===== config.mk =====
export PLATFORM = asap7
export DESIGN_NAME = icdf_issue_ctrl
export DESIGN_NICKNAME = d
export VERILOG_FILES = /design/src/rtl/icdf_pkg.sv /design/src/rtl/icdf_out_fifo.sv /design/src/rtl/icdf_issue_ctrl.sv
export SDC_FILE = /design/constraint.sdc
export NUM_CORES = 1
export LEC_CHECK = 0
export BUFFER_PORTS_ARGS = -buffer_cell BUFx2_ASAP7_75t_R
export CORE_MARGIN = 1
export CORE_UTILIZATION = 49
export CORNER = TC
export DETAILED_ROUTE_END_ITERATION = 12
export PLACE_DENSITY = 0.71
export SETUP_SLACK_MARGIN = 15.0
export SLEW_MARGIN = 20
export SYNTH_ARGS = -nofsm -noshare
export SYNTH_HDL_FRONTEND = slang
export SYNTH_SLANG_ARGS = --single-unit

===== constraint.sdc =====
# times in ps, capacitances in fF
create_clock -name clk -period 750 [get_ports clk]
set_input_delay 150 -clock clk [delete_from_list [all_inputs] [get_ports clk]]
set_output_delay 150 -clock clk [all_outputs]
set_load 5 [all_outputs]

===== src/rtl/icdf_pkg.sv =====
// Shared widths, default latencies, FSM states and the segment-address decode
// for the ICDF issue controller.
package icdf_pkg;

   localparam int URNG_W       = 32;
   localparam int ADDR_W       = 7;
   localparam int MASK_W       = 15;
   localparam int RES_W        = 16;
   localparam int PIPE_LAT_DEF = 6;
   localparam int ROM_LAT_DEF  = 1;

   typedef enum logic [1:0] {
      ST_IDLE  = 2'd0,
      ST_RUN   = 2'd1,
      ST_DRAIN = 2'd2
   } state_t;

   // {lz, sub}: lz = leading zeros (capped at 15), sub = three bits under the leading one
   function automatic logic [ADDR_W-1:0] seg_addr(input logic [15:0] field);
      logic [3:0]  lz;
      logic [31:0] sh;
      lz = 4'd15;
      for (int i = 0; i < 16; i++) begin
         if (field[i]) lz = 4'(15 - i);
      end
      sh = {16'h0000, field} << (32'(lz) + 32'd1);
      return {lz, sh[15:13]};
   endfunction

endpackage


===== src/rtl/icdf_out_fifo.sv =====
// Synchronous result FIFO with occupancy count; writes when full and reads when
// empty are ignored.
module icdf_out_fifo #(
   parameter int W     = 17,
   parameter int DEPTH = 4,
   parameter int CNT_W = $clog2(DEPTH) + 1
) (
   input  logic             clk,
   input  logic             rst,
   input  logic             push,
   input  logic [W-1:0]     wdata,
   input  logic             pop,
   output logic [W-1:0]     rdata,
   output logic [CNT_W-1:0] count,
   output logic             empty
);

   localparam int PTR_W = $clog2(DEPTH);

   logic [W-1:0]     mem [DEPTH];
   logic [PTR_W-1:0] wr_ptr, rd_ptr;
   logic             full, do_push, do_pop;

   assign empty   = (count == '0);
   assign full    = (count == CNT_W'(DEPTH));
   assign do_push = push && !full;
   assign do_pop  = pop && !empty;
   assign rdata   = mem[rd_ptr];

   always_ff @(posedge clk) begin
      if (do_push) mem[wr_ptr] <= wdata;
   end

   always_ff @(posedge clk or posedge rst) begin
      if (rst) begin
         wr_ptr <= '0;
         rd_ptr <= '0;
         count  <= '0;
      end else begin
         if (do_push) wr_ptr <= wr_ptr + PTR_W'(1);
         if (do_pop)  rd_ptr <= rd_ptr + PTR_W'(1);
         if (do_push && !do_pop)      count <= count + CNT_W'(1);
         else if (do_pop && !do_push) count <= count - CNT_W'(1);
      end
   end

endmodule


===== src/rtl/icdf_issue_ctrl.sv =====
// ICDF issue/flow-control sequencer: decodes uniform samples, tracks in-flight
// tokens and captures sign-corrected results under FIFO credit.
// Optional statistics outputs are enabled by defining ICDF_CTRL_STATS_EN.
module icdf_issue_ctrl
   import icdf_pkg::*;
#(
   parameter int PIPE_LAT   = PIPE_LAT_DEF,
   parameter int ROM_LAT    = ROM_LAT_DEF,
   parameter int FIFO_DEPTH = 4
) (
   input  logic              clk,
   input  logic              rst,
   input  logic              urng_valid,
   input  logic [URNG_W-1:0] urng_data,
   output logic              urng_ready,
   output logic [ADDR_W-1:0] rom_addr,
   output logic              rom_en,
   output logic [MASK_W-1:0] masked_out,
   output logic              dp_en,
   input  logic [RES_W-1:0]  dp_result,
   output logic              out_valid,
   input  logic              out_ready,
   output logic [RES_W-1:0]  out_data,
   output state_t            dbg_state
`ifdef ICDF_CTRL_STATS_EN
   ,
   output logic [31:0]       stat_samples,
   output logic [31:0]       stat_stalls
`endif
);

   localparam int FCNT_W = $clog2(FIFO_DEPTH) + 1;
   localparam int ICNT_W = $clog2(PIPE_LAT + 1);

   // Handshakes: a transfer happens on a rising edge where valid && ready are both
   // high; ready never depends on valid, and valid is not withdrawn by this block.
   state_t              state_q, state_d;
   logic [PIPE_LAT-1:0] tok_q, sgn_q;
   logic [MASK_W-1:0]   mask_q [ROM_LAT];
   logic [ICNT_W-1:0]   inflight;
   logic [FCNT_W-1:0]   fifo_count;
   logic [RES_W:0]      head;
   logic                fifo_empty, credit, issue;

   always_comb begin
      inflight = '0;
      for (int i = 0; i < PIPE_LAT; i++) inflight = inflight + ICNT_W'(tok_q[i]);
   end

   // Counting tokens as well as stored results guarantees every capture has a slot
   assign credit = (32'(fifo_count) + 32'(inflight)) < 32'(FIFO_DEPTH);

   always_comb begin
      state_d    = state_q;
      urng_ready = 1'b0;
      dp_en      = 1'b0;
      case (state_q)
         ST_IDLE: begin
            if (urng_valid) state_d = ST_RUN;
         end
         ST_RUN: begin
            dp_en      = 1'b1;
            urng_ready = credit;
            if (!urng_valid) state_d = ST_DRAIN;
         end
         ST_DRAIN: begin
            dp_en = 1'b1;
            if (urng_valid)          state_d = ST_RUN;
            else if (inflight == '0) state_d = ST_IDLE;
         end
         default: state_d = ST_IDLE;
      endcase
   end

   always_ff @(posedge clk or posedge rst) begin
      if (rst) state_q <= ST_IDLE;
      else     state_q <= state_d;
   end

   assign dbg_state = state_q;
   assign issue     = urng_valid && urng_ready;
   assign rom_en    = issue;
   assign rom_addr  = issue ? seg_addr(urng_data[30:15]) : '0;

   always_ff @(posedge clk or posedge rst) begin
      if (rst) begin
         tok_q <= '0;
         sgn_q <= '0;
         for (int i = 0; i < ROM_LAT; i++) mask_q[i] <= '0;
      end else begin
         tok_q     <= {tok_q[PIPE_LAT-2:0], issue};
         sgn_q     <= {sgn_q[PIPE_LAT-2:0], issue && urng_data[31]};
         mask_q[0] <= issue ? urng_data[MASK_W-1:0] : '0;
         for (int i = 1; i < ROM_LAT; i++) mask_q[i] <= mask_q[i-1];
      end
   end

   assign masked_out = mask_q[ROM_LAT-1];

   icdf_out_fifo #(
      .W     (RES_W + 1),
      .DEPTH (FIFO_DEPTH),
      .CNT_W (FCNT_W)
   ) u_fifo (
      .clk   (clk),
      .rst   (rst),
      .push  (tok_q[PIPE_LAT-1]),
      .wdata ({sgn_q[PIPE_LAT-1], dp_result}),
      .pop   (out_valid && out_ready),
      .rdata (head),
      .count (fifo_count),
      .empty (fifo_empty)
   );

   assign out_valid = !fifo_empty;

   // Negating the most negative result would wrap, so it saturates to the maximum
   always_comb begin
      out_data = '0;
      if (out_valid) begin
         if (!head[RES_W])
            out_data = head[RES_W-1:0];
         else if (head[RES_W-1:0] == {1'b1, {(RES_W-1){1'b0}}})
            out_data = {1'b0, {(RES_W-1){1'b1}}};
         else
            out_data = -head[RES_W-1:0];
      end
   end

`ifdef ICDF_CTRL_STATS_EN
   always_ff @(posedge clk or posedge rst) begin
      if (rst) begin
         stat_samples <= '0;
         stat_stalls  <= '0;
      end else begin
         if (issue) stat_samples <= stat_samples + 32'd1;
         if (state_q == ST_RUN && urng_valid && !urng_ready && stat_stalls != '1)
            stat_stalls <= stat_stalls + 32'd1;
      end
   end
`endif

endmodule


### After elaboration in Yosys (flattened, before gate mapping)

Memories as Yosys holds them, arrays and structs flattened.
Cells that the tools add are included.
Widths: inputs -> output; s select.

* register bits: 36
* bits in writable memories: 68
* output and inout bits: 44
* memories: 1

Memories
* u_fifo.mem: words 4, width 17, rd ports 1, clocked after memory_dff 0, write ports 1, RTL line icdf_out_fifo.sv:20 `logic [W-1:0] mem [DEPTH];`

* $add $sub $neg: 12
* order comparisons: 1
* equal/unequal tests: 7
* shifts and indexed selects: 1
* muxes and demuxes: 31
* reductions and logical operators: 17

Operators by type and width (number)
* $mux 4: 14
* $mux 16: 3
* $eq 16x16->1 const B: 1
* $neg 16->16: 1
* $shl 16x5->16: 1
* $mux 15: 1
* $add 3x1->3: 3
* $mux 2: 4
* $logic_and 1x1->1: 7
* $mux 7: 1
* $logic_not 3->1: 2
* $mux 3: 2
* $pmux 2 s3: 1
* $add 4x1->5 const B: 1
* $mux 1: 5
* $add 2x1->2 const B: 2
* $add 3x3->4: 1
* $logic_not 1->1: 4
* $lt 4x3->1 const B: 1
* $ne 2x2->1 const B: 2
* $add 2x1->3: 1
* $add 3x1->3 const B: 1
* $eq 3x3->1 const B: 1
* $ne 3x3->1 const B: 1
* other kinds (8): 8

### Longest topological paths before layout

Gate-level depths: netlist of run 1.

* depth after elaboration: 18
* depth in mapped cells: 11
* gate-level depth less buffers: 11

### Cells and area by module

Synthesis of run 1 repeated with hierarchy kept, for this count alone.

* cell total of the unflattened synthesis: 673
* area total of the unflattened synthesis: 85.235 um^2

By module, submodules not included
* icdf_out_fifo: times used 1, cells an instance 399, area an instance 51.424 um^2, sequential area each 22.482 um^2
* icdf_issue_ctrl: times used 1, cells an instance 274, area an instance 33.811 um^2, sequential area each 10.993 um^2

### Worst setup path after synthesis of run 1

No wires, ideal clock.

* kind: input-to-output
* start point: in urng_data[25]
* end point: out rom_addr[1]
* data arrival time: 455.2 ps
* data required time: 600.0 ps
* slack: 144.8 ps
* cell stages on the path: 10
* path buffers: 1
* cells stage by stage: OR4x1 -> AO21x1 -> AO21x1 -> AO31x2 -> OA211x2 -> BUFx2 -> OA211x2 -> OR3x1 -> AO32x1 -> AOI21x1

* cells in the longest elaborated chain, start to end: 9

Ends and longest elaborated chain
* start: declaration: RTL line icdf_issue_ctrl.sv:14 `input logic [URNG_W-1:0] urng_data,`
* $mux 4 (6 in a row): RTL line icdf_pkg.sv:24 `if (field[i]) lz = 4'(15 - i);`
* $add 4x1->5: RTL line icdf_pkg.sv:26 `sh = {16'h0000, field} << (32'(lz) + 32'd1);`
* $shl 16x5->16 *: RTL line icdf_pkg.sv:26
* $mux 7 *: RTL line icdf_issue_ctrl.sv:83 `assign rom_addr = issue ? seg_addr(urng_data[30:15]) : '0;`
* end: declaration: RTL line icdf_issue_ctrl.sv:16 `output logic [ADDR_W-1:0] rom_addr,`

Mark *: on every way between the ends. The rest lies on a longest branch, timed or not.

### Worst setup path in the final report of run 1

* start point: reg u_fifo.rd_ptr[0]
* end point: out out_data[13]

* cells in the longest elaborated chain, start to end: 5
* elaborated cells between the ends (all ways): 6
* those cells by class: add/sub (1); eq/ne (1); mux (3); memory (1)

Ends and longest elaborated chain
* start: declaration: RTL line icdf_out_fifo.sv:21 `logic [PTR_W-1:0] wr_ptr, rd_ptr;`
* start signal: assignment: RTL line icdf_out_fifo.sv:41 `if (do_pop) rd_ptr <= rd_ptr + PTR_W'(1);`
* $mem_v2 4x17 *
* $neg 16->16 / $eq 16x16->1 (equally long branches): RTL line icdf_issue_ctrl.sv:126, icdf_issue_ctrl.sv:123
* $mux 16: RTL line icdf_issue_ctrl.sv:123 `else if (head[RES_W-1:0] == {1'b1, {(RES_W-1){1'b0}}})`
* $mux 16 *: RTL line icdf_issue_ctrl.sv:121 `if (!head[RES_W])`
* $mux 16 *: RTL line icdf_issue_ctrl.sv:120 `if (out_valid) begin`
* end: declaration: RTL line icdf_issue_ctrl.sv:23 `output logic [RES_W-1:0] out_data,`

Marks and branches as above.

==> parameters.txt, run 1 <==
Parameter                              Value

Worst setup path
  Buf/Inv on CP    2
  Critical setup path kind    reg -> out
  R2r setup slk    366 ps
  Crit path largest cell delay    71 ps
  Setup crit end kind    primary output
  Dominant delay contributor by cell family on the critical path    simple AND/OR/NAND/NOR gates
  R2r startpoint    tok_q[1]
  Top fanout value on the critical path    60
  Setup crit end    out_data[13]
  Type of origin of the critical path    flip-flop
  Crit-path slowest cell    OR5x2_ASAP7_75t_R
  Timing startpoint of the critical path    u_fifo.rd_ptr[0]
  Ordered cell list for the critical path    BUFx6f -> NAND2x1 -> OA211x2 -> OR4x1 -> OR3x1 -> OR5x2 -> OR3x1 -> OA21x2 -> OA211x2 -> BUFx2
  Data arrival, critical path    536 ps
  End of the worst register-to-register path    tok_q[0]
  Worst EP required    600 ps
  Count of cell instances traversed by the critical path    10
  R2r worst-path depth    9

Die
  Initial core utilization    49.6%
  Die footprint    227 µm²
  Floorplan core area    169 µm²
  Vert. Die Dim    15.1 µm
  # rows    48
  Top Ports    96
  Die width    15.1 µm

Finish
  Fraction of layout cells with a size suffix above 1    31.0%
  Most common cell after layout, fill and taps aside    AO21x1_ASAP7_75t_R
  Antenna diode instance count    0
  Area added between synthesis and finish    12.1%
  Number of nets in the layout    822
  Most used cells in the layout excluding fill and tap cells    AO21x1_ASAP7_75t_R (96), BUFx2_ASAP7_75t_R (95), NOR2x1_ASAP7_75t_R (83), INVx1_ASAP7_75t_R (81), DFFHQNx1_ASAP7_75t_R (68)

Place
  # port buffers    95
  HPWL after detailed placement    1.12 mm
  Final GP Congestion    0.561
  Post-placement setup slack    104 ps

Route
  Number of DRC markers in iteration 0    125
  Number of nets with antenna violations after detailed routing    0
  Per-cell via count in the routed design    6.73
  Detailed-route via count    5831
  Residual DRC count    0
  Total routed wirelength    1.52 mm
  Number of iterations in the first detailed-routing pass    4
  WL/cell    1.76 µm

STA
  Final count of hold timing violations    0
  Slew headroom    50.1%
  Post-route minimum period    686 ps
  Clock skew after layout    4.60 ps
  Sum Neg Setup Slack    0 ps
  Final worst-path cycle share    91.4%
  Post-route setup slack    64.1 ps
  Top achievable clock speed    1460 MHz
  Endpoints failing setup    0
  Max-slew violation count    0
  Worst-Margin Slew    160 ps
  RSZ-0062 raised after global routing    no

Synthesis
  Number of warnings printed during yosys synthesis    1
  Flops & latches, synth    104
  Share of synthesized flip-flops with an asynchronous set or reset    34.6%
  Top FF cell, synth    DFFHQNx1_ASAP7_75t_R
  Yosys cell types    36
  Post-synth design cell area    83.7 µm²
  Sequential element share of the synthesized area    40.0%
  Post-Synthesis Mean Instance Area    0.127 µm²
  Number of standard cells after synthesis    659

CTS
  Number of gates given a new drive strength after cts    0
  CTS clk-pin slew, worst paths    29 ps
  CTS Buf Count    9
  H-tree Lvls    3
  CTS tree    built
  Root Buffer    BUFx4_ASAP7_75t_R
  Maximum count of clock buffers along a single path    2
  Post-CTS setup buffer count    0
  Clock Latency Late Sink    66 ps
  Clock tree sinks    104
  Post-CTS Hold Fix Bufs    0

Worst hold path
  Worst hold stages    1
  Worst Hold Class    reg -> reg

Global routing
  Total Routing Usage GR    8.39%
  Largest net degree at the start of global routing    61
  Vias in the first global route    5623
  Overflow left after global routing    0
  First-pass GRT wire length    2.54 mm

Run status
  Result of the run    finished, final reports clean

Power
  Worst-case vdd ir drop    3.25 mV
  Power per Cell Area    10900 nW/µm²
  Static Leak    70.1 nW

Flow run
  Number of maximum-capacitance violations    0
per-layer routing:
layer  wire length (µm)  track usage [%]  vias to the layer above
M1                    -                -                     2349
M2                  586             18.3                     3126
M3                  729             16.4                      310
M4                  161             3.62                       46
M5                   48             2.74                        0
M6                    0                0                        0
M7                    0                0                        -
logic make-up after synthesis:
family	Yosys count	synth area share, %
flops	104	40.0
simple gates	222	23.6
buf+inv	121	8.64
compound gates	186	22.8
fa+ha+maj	4	0.801
other cells	1	0.0523
xor+xnor	21	4.02
final cells by class:
class	count	area, µm²
Clock buffer	12	1.68
Multi-Input combinational cell	433	42.9
Inverter	83	3.66
Fill cell	869	74.9
Tie cell	36	1.57
Tap cell	96	2.80
Timing Repair Buffer	101	7.51
Sequential cell	104	33.5
Clock inverter	2	0.146
cells in the mapped netlist, types with 2 or more instances:
library cell	number	area (µm²)
INVx1_ASAP7_75t_R	81	3.54
OR4x1_ASAP7_75t_R	7	0.714
OR2x2_ASAP7_75t_R	18	1.57
OA211x2_ASAP7_75t_R	33	3.85
AND3x1_ASAP7_75t_R	31	2.71
AO31x2_ASAP7_75t_R	2	0.467
BUFx2_ASAP7_75t_R	33	2.41
XOR2x2_ASAP7_75t_R	5	0.802
DFFASRHQNx1_ASAP7_75t_R	36	13.6
XNOR2x2_ASAP7_75t_R	16	2.57
INVx2_ASAP7_75t_R	2	0.117
OR3x1_ASAP7_75t_R	23	2.01
AND2x2_ASAP7_75t_R	16	1.40
OA21x2_ASAP7_75t_R	26	2.65
AOI211x1_ASAP7_75t_R	4	0.700
MAJx2_ASAP7_75t_R	2	0.262
AO21x1_ASAP7_75t_R	96	8.40
BUFx12f_ASAP7_75t_R	4	1.05
AO221x1_ASAP7_75t_R	2	0.292
NAND2x1_ASAP7_75t_R	39	3.41
AO32x1_ASAP7_75t_R	2	0.233
DFFHQNx1_ASAP7_75t_R	68	19.8
FAx1_ASAP7_75t_R	2	0.408
OAI21x1_ASAP7_75t_R	11	1.28
NOR2x1_ASAP7_75t_R	83	7.26
AOI21x1_ASAP7_75t_R	7	0.816
where the power goes:
group          internal (mW)  switching [mW]  total, mW
logic                  0.307           0.308      0.615
registers              0.264          0.0495      0.313
clock network         0.0441          0.0515     0.0956
total                  0.615           0.409       1.02
flip-flops by register name, indices dropped and copies added, names as in the netlist:
| name | count |
|---|---|
| dbg_state | 2 |
| u_fifo.wr_ptr | 2 |
| u_fifo.rd_ptr | 2 |
| u_fifo.count | 3 |
| tok_q | 6 |
| sgn_q | 6 |
| u_fifo.mem | 68 |
| masked_out | 15 |
per-stage QoR:
stage	hold WS, ps	power, mW	utilization (%)	cell area, µm²	instances
after global routing	46.0	1.06	55.6	93.8	867
final	43.3	1.02	55.6	93.8	867
after floorplan	46.6	0.859	-	85.2	694
after detailed placement	47.3	0.938	54.5	92.0	853
after global placement	47.1	0.931	54.5	92.0	853
after CTS	43.3	1.03	55.6	93.8	867
worst min path at each step:
stage	start	to	slack (ps)
after global placement	sgn_q[0]	sgn_q[1]	47
final	sgn_q[4]	sgn_q[5]	43
after global routing	sgn_q[4]	sgn_q[5]	46
after floorplan	sgn_q[0]	sgn_q[1]	47
after CTS	sgn_q[4]	sgn_q[5]	43
after detailed placement	sgn_q[0]	sgn_q[1]	47
Power figures use the tool's default switching activity.
==> run 2, diff against run 1 <==
--- a/config.mk
+++ b/config.mk
@@ -6,7 +6,7 @@
 export NUM_CORES = 1
 export LEC_CHECK = 0
 export BUFFER_PORTS_ARGS = -buffer_cell BUFx2_ASAP7_75t_R
-export CORE_MARGIN = 1
+export CORE_MARGIN = 1.2
 export CORE_UTILIZATION = 49
 export CORNER = TC
 export DETAILED_ROUTE_END_ITERATION = 12
==> run 2 against run 1 <==
Against the previous run:
- flip-flop and latch count is the same
- non-clock buffer count grew 1
- sequential share of layout area is essentially flat
- utilization grew 1.2 points
- critical path depth is the same
- first-iteration DRC count grew 44%
- global-route usage shrank 0.45 points
- sequential power is essentially flat
- critical path type unchanged
- critical endpoint unchanged
==> parameters.txt, run 2 (same netlist as run 1, synthesis figures left out) <==
Parameter                              Value

Worst setup path
  Critical setup path kind    reg -> out (unchanged)
  Type of origin of the critical path    flip-flop (unchanged)
  R2r setup slk    362 ps (was 366 ps)
  Worst EP required    600 ps (about the same)
  R2r worst-path depth    9 (unchanged)
  R2r startpoint    tok_q[1] (unchanged)
  Top fanout value on the critical path    28 (was 60)
  Crit path largest cell delay    71 ps (about the same)
  Data arrival, critical path    533 ps (was 536 ps)
  Ordered cell list for the critical path    BUFx3 -> NAND2x1 -> OA211x2 -> OR4x1 -> OR3x1 -> OR5x2 -> OR3x1 -> OA21x2 -> OA211x2 -> BUFx2 (was BUFx6f -> NAND2x1 -> OA211x2 -> OR4x1 -> OR3x1 -> OR5x2 -> OR3x1 -> OA21x2 -> OA211x2 -> BUFx2)
  End of the worst register-to-register path    tok_q[0] (unchanged)
  Setup crit end kind    primary output (unchanged)
  Crit-path slowest cell    OR5x2_ASAP7_75t_R (unchanged)

Route
  Total routed wirelength    1.54 mm (was 1.52 mm)
  Per-cell via count in the routed design    6.63 (was 6.73)
  Number of nets with antenna violations after detailed routing    0 (unchanged)
  Number of iterations in the first detailed-routing pass    4 (unchanged)
  Detailed-route via count    5759 (was 5831)
  Residual DRC count    0 (unchanged)
  Number of DRC markers in iteration 0    180 (was 125)
  WL/cell    1.78 µm (was 1.76 µm)

Power
  Total Power Consumption    1.02 mW (about the same)
  Static Leak    69.9 nW (was 70.1 nW)
  Worst-case vdd ir drop    3.68 mV (was 3.25 mV)
  Power per Cell Area    10900 nW/µm² (about the same)

Place
  HPWL after detailed placement    1.13 mm (was 1.12 mm)
  Cell Area, Placed    91.9 µm² (was 92.0 µm²)
  # port buffers    95 (unchanged)
  Final GP Congestion    0.540 (was 0.561)

STA
  Final worst-path cycle share    91.0% (was 91.4%)
  Sum Neg Setup Slack    0 ps (unchanged)
  Max-slew violation count    0 (unchanged)
  Top achievable clock speed    1460 MHz (about the same)
  Endpoints failing setup    0 (unchanged)
  Slew headroom    49.4% (was 50.1%)
  Final count of hold timing violations    0 (unchanged)
  RSZ-0062 raised after global routing    no (unchanged)
  Worst-Margin Slew    162 ps (was 160 ps)
  Clock skew after layout    4.72 ps (was 4.60 ps)
  Final-layout worst hold slack    42.4 ps (was 43.3 ps)
  Post-route minimum period    683 ps (was 686 ps)

CTS
  Clock Latency Late Sink    67 ps (was 66 ps)
  H-tree Lvls    3 (unchanged)
  CTS clk-pin slew, worst paths    29 ps (about the same)
  Post-CTS Hold Fix Bufs    0 (unchanged)
  CTS tree    built (unchanged)
  CTS Buf Count    9 (unchanged)
  Post-CTS setup buffer count    0 (unchanged)
  Clock tree sinks    104 (unchanged)
  Number of gates given a new drive strength after cts    0 (unchanged)
  Root Buffer    BUFx4_ASAP7_75t_R (unchanged)
  Maximum count of clock buffers along a single path    2 (unchanged)

Finish
  Final design instance area without fill    93.9 µm² (was 93.8 µm²)
  Number of nets in the layout    823 (was 822)
  Area added between synthesis and finish    12.2% (was 12.1%)
  Most used cells in the layout excluding fill and tap cells    AO21x1_ASAP7_75t_R (96), BUFx2_ASAP7_75t_R (95), NOR2x1_ASAP7_75t_R (83), INVx1_ASAP7_75t_R (81), DFFHQNx1_ASAP7_75t_R (68) (unchanged)
  Fraction of layout cells with a size suffix above 1    31.3% (was 31.0%)
  Max FFs per register    68 (unchanged)
  Largest Register    u_fifo.mem (unchanged)
  Antenna diode instance count    0 (unchanged)
  Most common cell after layout, fill and taps aside    AO21x1_ASAP7_75t_R (unchanged)

Die
  Top Ports    96 (unchanged)
  Die width    15.5 µm (was 15.1 µm)
  Floorplan core area    165 µm² (was 169 µm²)
  # rows    47 (was 48)
  Initial core utilization    50.7% (was 49.6%)
  Vert. Die Dim    15.5 µm (was 15.1 µm)
  Die footprint    239 µm² (was 227 µm²)

Global routing
  Total Routing Usage GR    7.94% (was 8.39%)
  First-pass GRT wire length    2.57 mm (was 2.54 mm)
  Overflow left after global routing    0 (unchanged)
  Vias in the first global route    5598 (was 5623)
  Largest net degree at the start of global routing    37 (was 61)

Flow run
  Number of maximum-capacitance violations    0 (unchanged)

Run status
  Result of the run    finished, final reports clean (unchanged)

Worst hold path
  Worst Hold Class    reg -> reg (unchanged)
  Worst hold path startpoint    sgn_q[3] (was sgn_q[4])
  Worst hold stages    1 (unchanged)
  Endpoint with the worst hold slack    sgn_q[4] (was sgn_q[5])
[run 2: changes by cell type in the layout (fill, tap and decap cells not counted), sizes merged]
cell / delta
INV: +3
BUF: -1
CKINVDC: +1
[run 2: metrics by stage]
step	setup WS [ps]	cells	utilization (%)
detailed placement	101	852	55.7
CTS	67.4	868	56.8
global placement	108	852	55.7
floorplan	145	694	-
finish	67.2	868	56.8
global route	42.7	868	56.8
[run 2: how the worst max path moves through the flow]
stage                startpoint           end  slack (ps)  cells past startpoint
3_3_place_gp      urng_data[27]   rom_addr[1]         108                     11
2_1_floorplan     urng_data[25]   rom_addr[1]         145                     10
5_1_grt                tok_q[1]   rom_addr[2]          43                     13
3_5_place_dp      urng_data[27]   rom_addr[1]         101                     11
4_1_cts        u_fifo.rd_ptr[0]  out_data[13]          67                     10
6_report       u_fifo.rd_ptr[0]  out_data[13]          67                     10
[run 2: critical path, delay by kind of cell, from the launching register on]
| family | cells | cell delay [ps] |
|---|---|---|
| AO/OA/AOI/OAI | 3 | 95 |
| flip-flops | 1 | 63 |
| AND/OR/NAND/NOR | 5 | 219 |
| buffers and inverters | 2 | 75 |
[run 2: area by class of cell]
cell class                      count  area (µm²)
Fill cell                         893        71.3
Multi-Input combinational cell    433        42.9
Sequential cell                   104        33.5
Timing Repair Buffer              102        7.54
Inverter                           83        3.66
Tap cell                           94        2.74
Tie cell                           36        1.57
Clock buffer                       10        1.12
Clock inverter                      6       0.816
[run 2: power breakdown]
part	internal (mW)	total [mW]	switching (mW)	leakage [nW]
Sequential	0.263	0.313	0.0492	21.1
Clock	0.0324	0.0905	0.0581	2.12
Combinational	0.307	0.617	0.309	46.7
Total	0.603	1.02	0.417	69.9
[run 2: metal layers]
| layer | wire (µm) | GRT usage [%] | up-vias |
|---|---|---|---|
| M2 | 589 | 17.0 | 3081 |
| M5 | 48 | 2.04 | 0 |
| M3 | 737 | 15.8 | 282 |
| M1 | - | - | 2353 |
| M7 | 0 | 0 | - |
| M6 | 0 | 0 | 0 |
| M4 | 167 | 3.98 | 43 |
==> run 3, diff against run 2 <==
--- a/config.mk
+++ b/config.mk
@@ -10,6 +10,7 @@
 export CORE_UTILIZATION = 49
 export CORNER = TC
 export DETAILED_ROUTE_END_ITERATION = 12
+export GPL_ROUTABILITY_DRIVEN = 1
 export PLACE_DENSITY = 0.71
 export SETUP_SLACK_MARGIN = 15.0
 export SLEW_MARGIN = 20
==> constraint.sdc (replaced) <==
# times in ps, capacitances in fF
create_clock -name clk -period 740 [get_ports clk]
set_input_delay 148 -clock clk [delete_from_list [all_inputs] [get_ports clk]]
set_output_delay 148 -clock clk [all_outputs]
set_load 5 [all_outputs]
==> run 3 against run 2 <==
Against the previous run:
- global-route usage is 0.055 points lower
- register-to-register slack worse by 14 ps
- critical path depth stayed put
- non-clock buffer count stayed put
- sequential power is 1% higher
- cell count stayed put
- die area stayed put
- combinational power is 1% higher
- clock power is 4.8% higher
- utilization is 0.053 points higher
- critical endpoint unchanged
==> parameters.txt, run 3 (same netlist as run 1, synthesis figures left out) <==
Parameter                              Value

Run status
  Result of the run    finished, final reports clean (unchanged)

Place
  HPWL after detailed placement    1.12 mm (was 1.13 mm)
  Final GP Congestion    0.540 (about the same)
  # port buffers    95 (unchanged)

Power
  Fraction of power spent switching nets    40.6% (was 40.8%)
  Internal power of the cells    615 µW (was 603 µW)
  Total Power Consumption    1.04 mW (was 1.02 mW)
  Static Leak    70.0 nW (was 69.9 nW)
  Worst-case vdd ir drop    3.58 mV (was 3.68 mV)
  Combinational power share    60.3% (was 60.5%)
  Clock share of power    9.1% (was 8.9%)
  P_sw    421 µW (was 417 µW)
  Sequential group share of total power    30.6% (was 30.7%)
  Power per Cell Area    11000 nW/µm² (was 10900 nW/µm²)

Route
  Per-cell via count in the routed design    6.62 (was 6.63)
  Number of nets with antenna violations after detailed routing    0 (unchanged)
  Number of DRC markers in iteration 0    157 (was 180)
  Residual DRC count    0 (unchanged)
  Number of iterations in the first detailed-routing pass    3 (was 4)
  Total routed wirelength    1.53 mm (was 1.54 mm)
  Detailed-route via count    5747 (was 5759)
  WL/cell    1.77 µm (was 1.78 µm)

Finish
  Area added between synthesis and finish    12.3% (was 12.2%)
  Number of nets in the layout    823 (unchanged)
  Largest Register    u_fifo.mem (unchanged)
  Most common cell after layout, fill and taps aside    AO21x1_ASAP7_75t_R (unchanged)
  Fraction of layout cells with a size suffix above 1    31.3% (unchanged)
  Max FFs per register    68 (unchanged)
  Most used cells in the layout excluding fill and tap cells    AO21x1_ASAP7_75t_R (96), BUFx2_ASAP7_75t_R (95), NOR2x1_ASAP7_75t_R (83), INVx1_ASAP7_75t_R (81), DFFHQNx1_ASAP7_75t_R (68) (unchanged)
  Antenna diode instance count    0 (unchanged)

STA
  Clock skew after layout    4.84 ps (was 4.72 ps)
  Sum Neg Setup Slack    0 ps (unchanged)
  Final count of hold timing violations    0 (unchanged)
  Post-route minimum period    679 ps
  Max-slew violation count    0 (unchanged)
  RSZ-0062 raised after global routing    no (unchanged)
  Endpoints failing setup    0 (unchanged)
  Top achievable clock speed    1470 MHz
  Final worst-path cycle share    91.7%
  Slew headroom    49.1% (was 49.4%)
  Worst-Margin Slew    163 ps (was 162 ps)

CTS
  CTS Buf Count    9 (unchanged)
  CTS clk-pin slew, worst paths    30 ps (was 29 ps)
  Post-CTS Hold Fix Bufs    0 (unchanged)
  Root Buffer    BUFx4_ASAP7_75t_R (unchanged)
  Maximum count of clock buffers along a single path    2 (unchanged)
  Clock tree sinks    104 (unchanged)
  CTS tree    built (unchanged)
  Clock Latency Late Sink    67 ps (about the same)
  Number of gates given a new drive strength after cts    0 (unchanged)
  H-tree Lvls    3 (unchanged)
  Post-CTS setup buffer count    0 (unchanged)

Worst setup path
  Type of origin of the critical path    flip-flop (unchanged)
  Data arrival, critical path    531 ps (was 533 ps)
  Setup crit end kind    primary output (unchanged)
  R2r setup slk    349 ps (was 362 ps)
  Worst EP required    592 ps (was 600 ps)
  Top fanout value on the critical path    28 (unchanged)
  Critical setup path kind    reg -> out (unchanged)

Flow run
  Number of maximum-capacitance violations    0 (unchanged)

Die
  Initial core utilization    50.7% (unchanged)
  Die footprint    239 µm² (unchanged)
  Top Ports    96 (unchanged)
  Floorplan core area    165 µm² (unchanged)
  # rows    47 (unchanged)
  Die width    15.5 µm (unchanged)
  Vert. Die Dim    15.5 µm (unchanged)

Global routing
  Overflow left after global routing    0 (unchanged)
  Largest net degree at the start of global routing    37 (unchanged)
  Vias in the first global route    5527 (was 5598)
  First-pass GRT wire length    2.54 mm (was 2.57 mm)
  Total Routing Usage GR    7.89% (was 7.94%)

Worst hold path
  Worst Hold Class    reg -> reg (unchanged)
==> run 3: cell types whose count changed in the layout (fill, tap and decap cells not counted), sizes merged <==
| cell | previous run | this run |
|---|---|---|
| INV | 88 | 87 |
| BUF | 112 | 113 |
==> run 3: metrics by stage <==
| stage | hold slack [ps] | worst slack [ps] | std cells | area (µm²) | util [%] |
|---|---|---|---|---|---|
| global route | 44.6 | 36.9 | 868 | 94.0 | 56.9 |
| finish | 42.8 | 61.5 | 868 | 94.0 | 56.9 |
| detailed placement | 47.8 | 96.1 | 852 | 91.9 | 55.7 |
| global placement | 47.0 | 102 | 852 | 91.9 | 55.7 |
| floorplan | 46.6 | 139 | 694 | 85.2 | - |
| CTS | 42.7 | 58.7 | 868 | 94.0 | 56.9 |
==> run 3: power groups by stage <==
stage	combinational (mW)	clock [mW]	sequential, mW
final	0.625	0.0948	0.317
after global routing	0.655	0.102	0.322
after CTS	0.628	0.0965	0.318
after detailed placement	0.627	0	0.324
after global placement	0.622	0	0.323
after floorplan	0.552	0	0.318
==> run 3: area by class of cell <==
cell class                      instances  area (µm²)
Fill cell                             862        71.2
Clock buffer                           11        1.30
Timing Repair Buffer                  102        7.54
Multi-Input combinational cell        433        42.9
Tie cell                               36        1.57
Inverter                               83        3.66
Tap cell                               94        2.74
Sequential cell                       104        33.5
Clock inverter                          5       0.729
==> run 3: worst paths after layout <==
path,startpoint,end,depth (start not counted)
setup / recovery,u_fifo.rd_ptr[0],out_data[13],10
hold / removal,sgn_q[3],sgn_q[4],1
setup reg to reg,tok_q[1],tok_q[0],9
hold reg to reg,sgn_q[3],sgn_q[4],1
max in group asynchronous,rst,tok_q[2],3
min in group asynchronous,rst,masked_out[1],3
==> run 3: critical path, stage by stage (launching register included) <==
cell and delay, ps:
DFFASRHQNx1_ASAP7_75t_R 63, BUFx3_ASAP7_75t_R 51, NAND2x1_ASAP7_75t_R 14, OA211x2_ASAP7_75t_R 39, OR4x1_ASAP7_75t_R 51, OR3x1_ASAP7_75t_R 48
OR5x2_ASAP7_75t_R 71, OR3x1_ASAP7_75t_R 36, OA21x2_ASAP7_75t_R 24, OA211x2_ASAP7_75t_R 30, BUFx2_ASAP7_75t_R 29
==> run 3: routing by layer <==
layer | up-vias | global-route usage (%) | wire (µm)
M3 | 290 | 15.6 | 733
M7 | - | 0 | 0
M6 | 0 | 0 | 0
M4 | 44 | 3.93 | 168
M1 | 2353 | - | -
M2 | 3060 | 16.7 | 585
M5 | 0 | 2.25 | 46
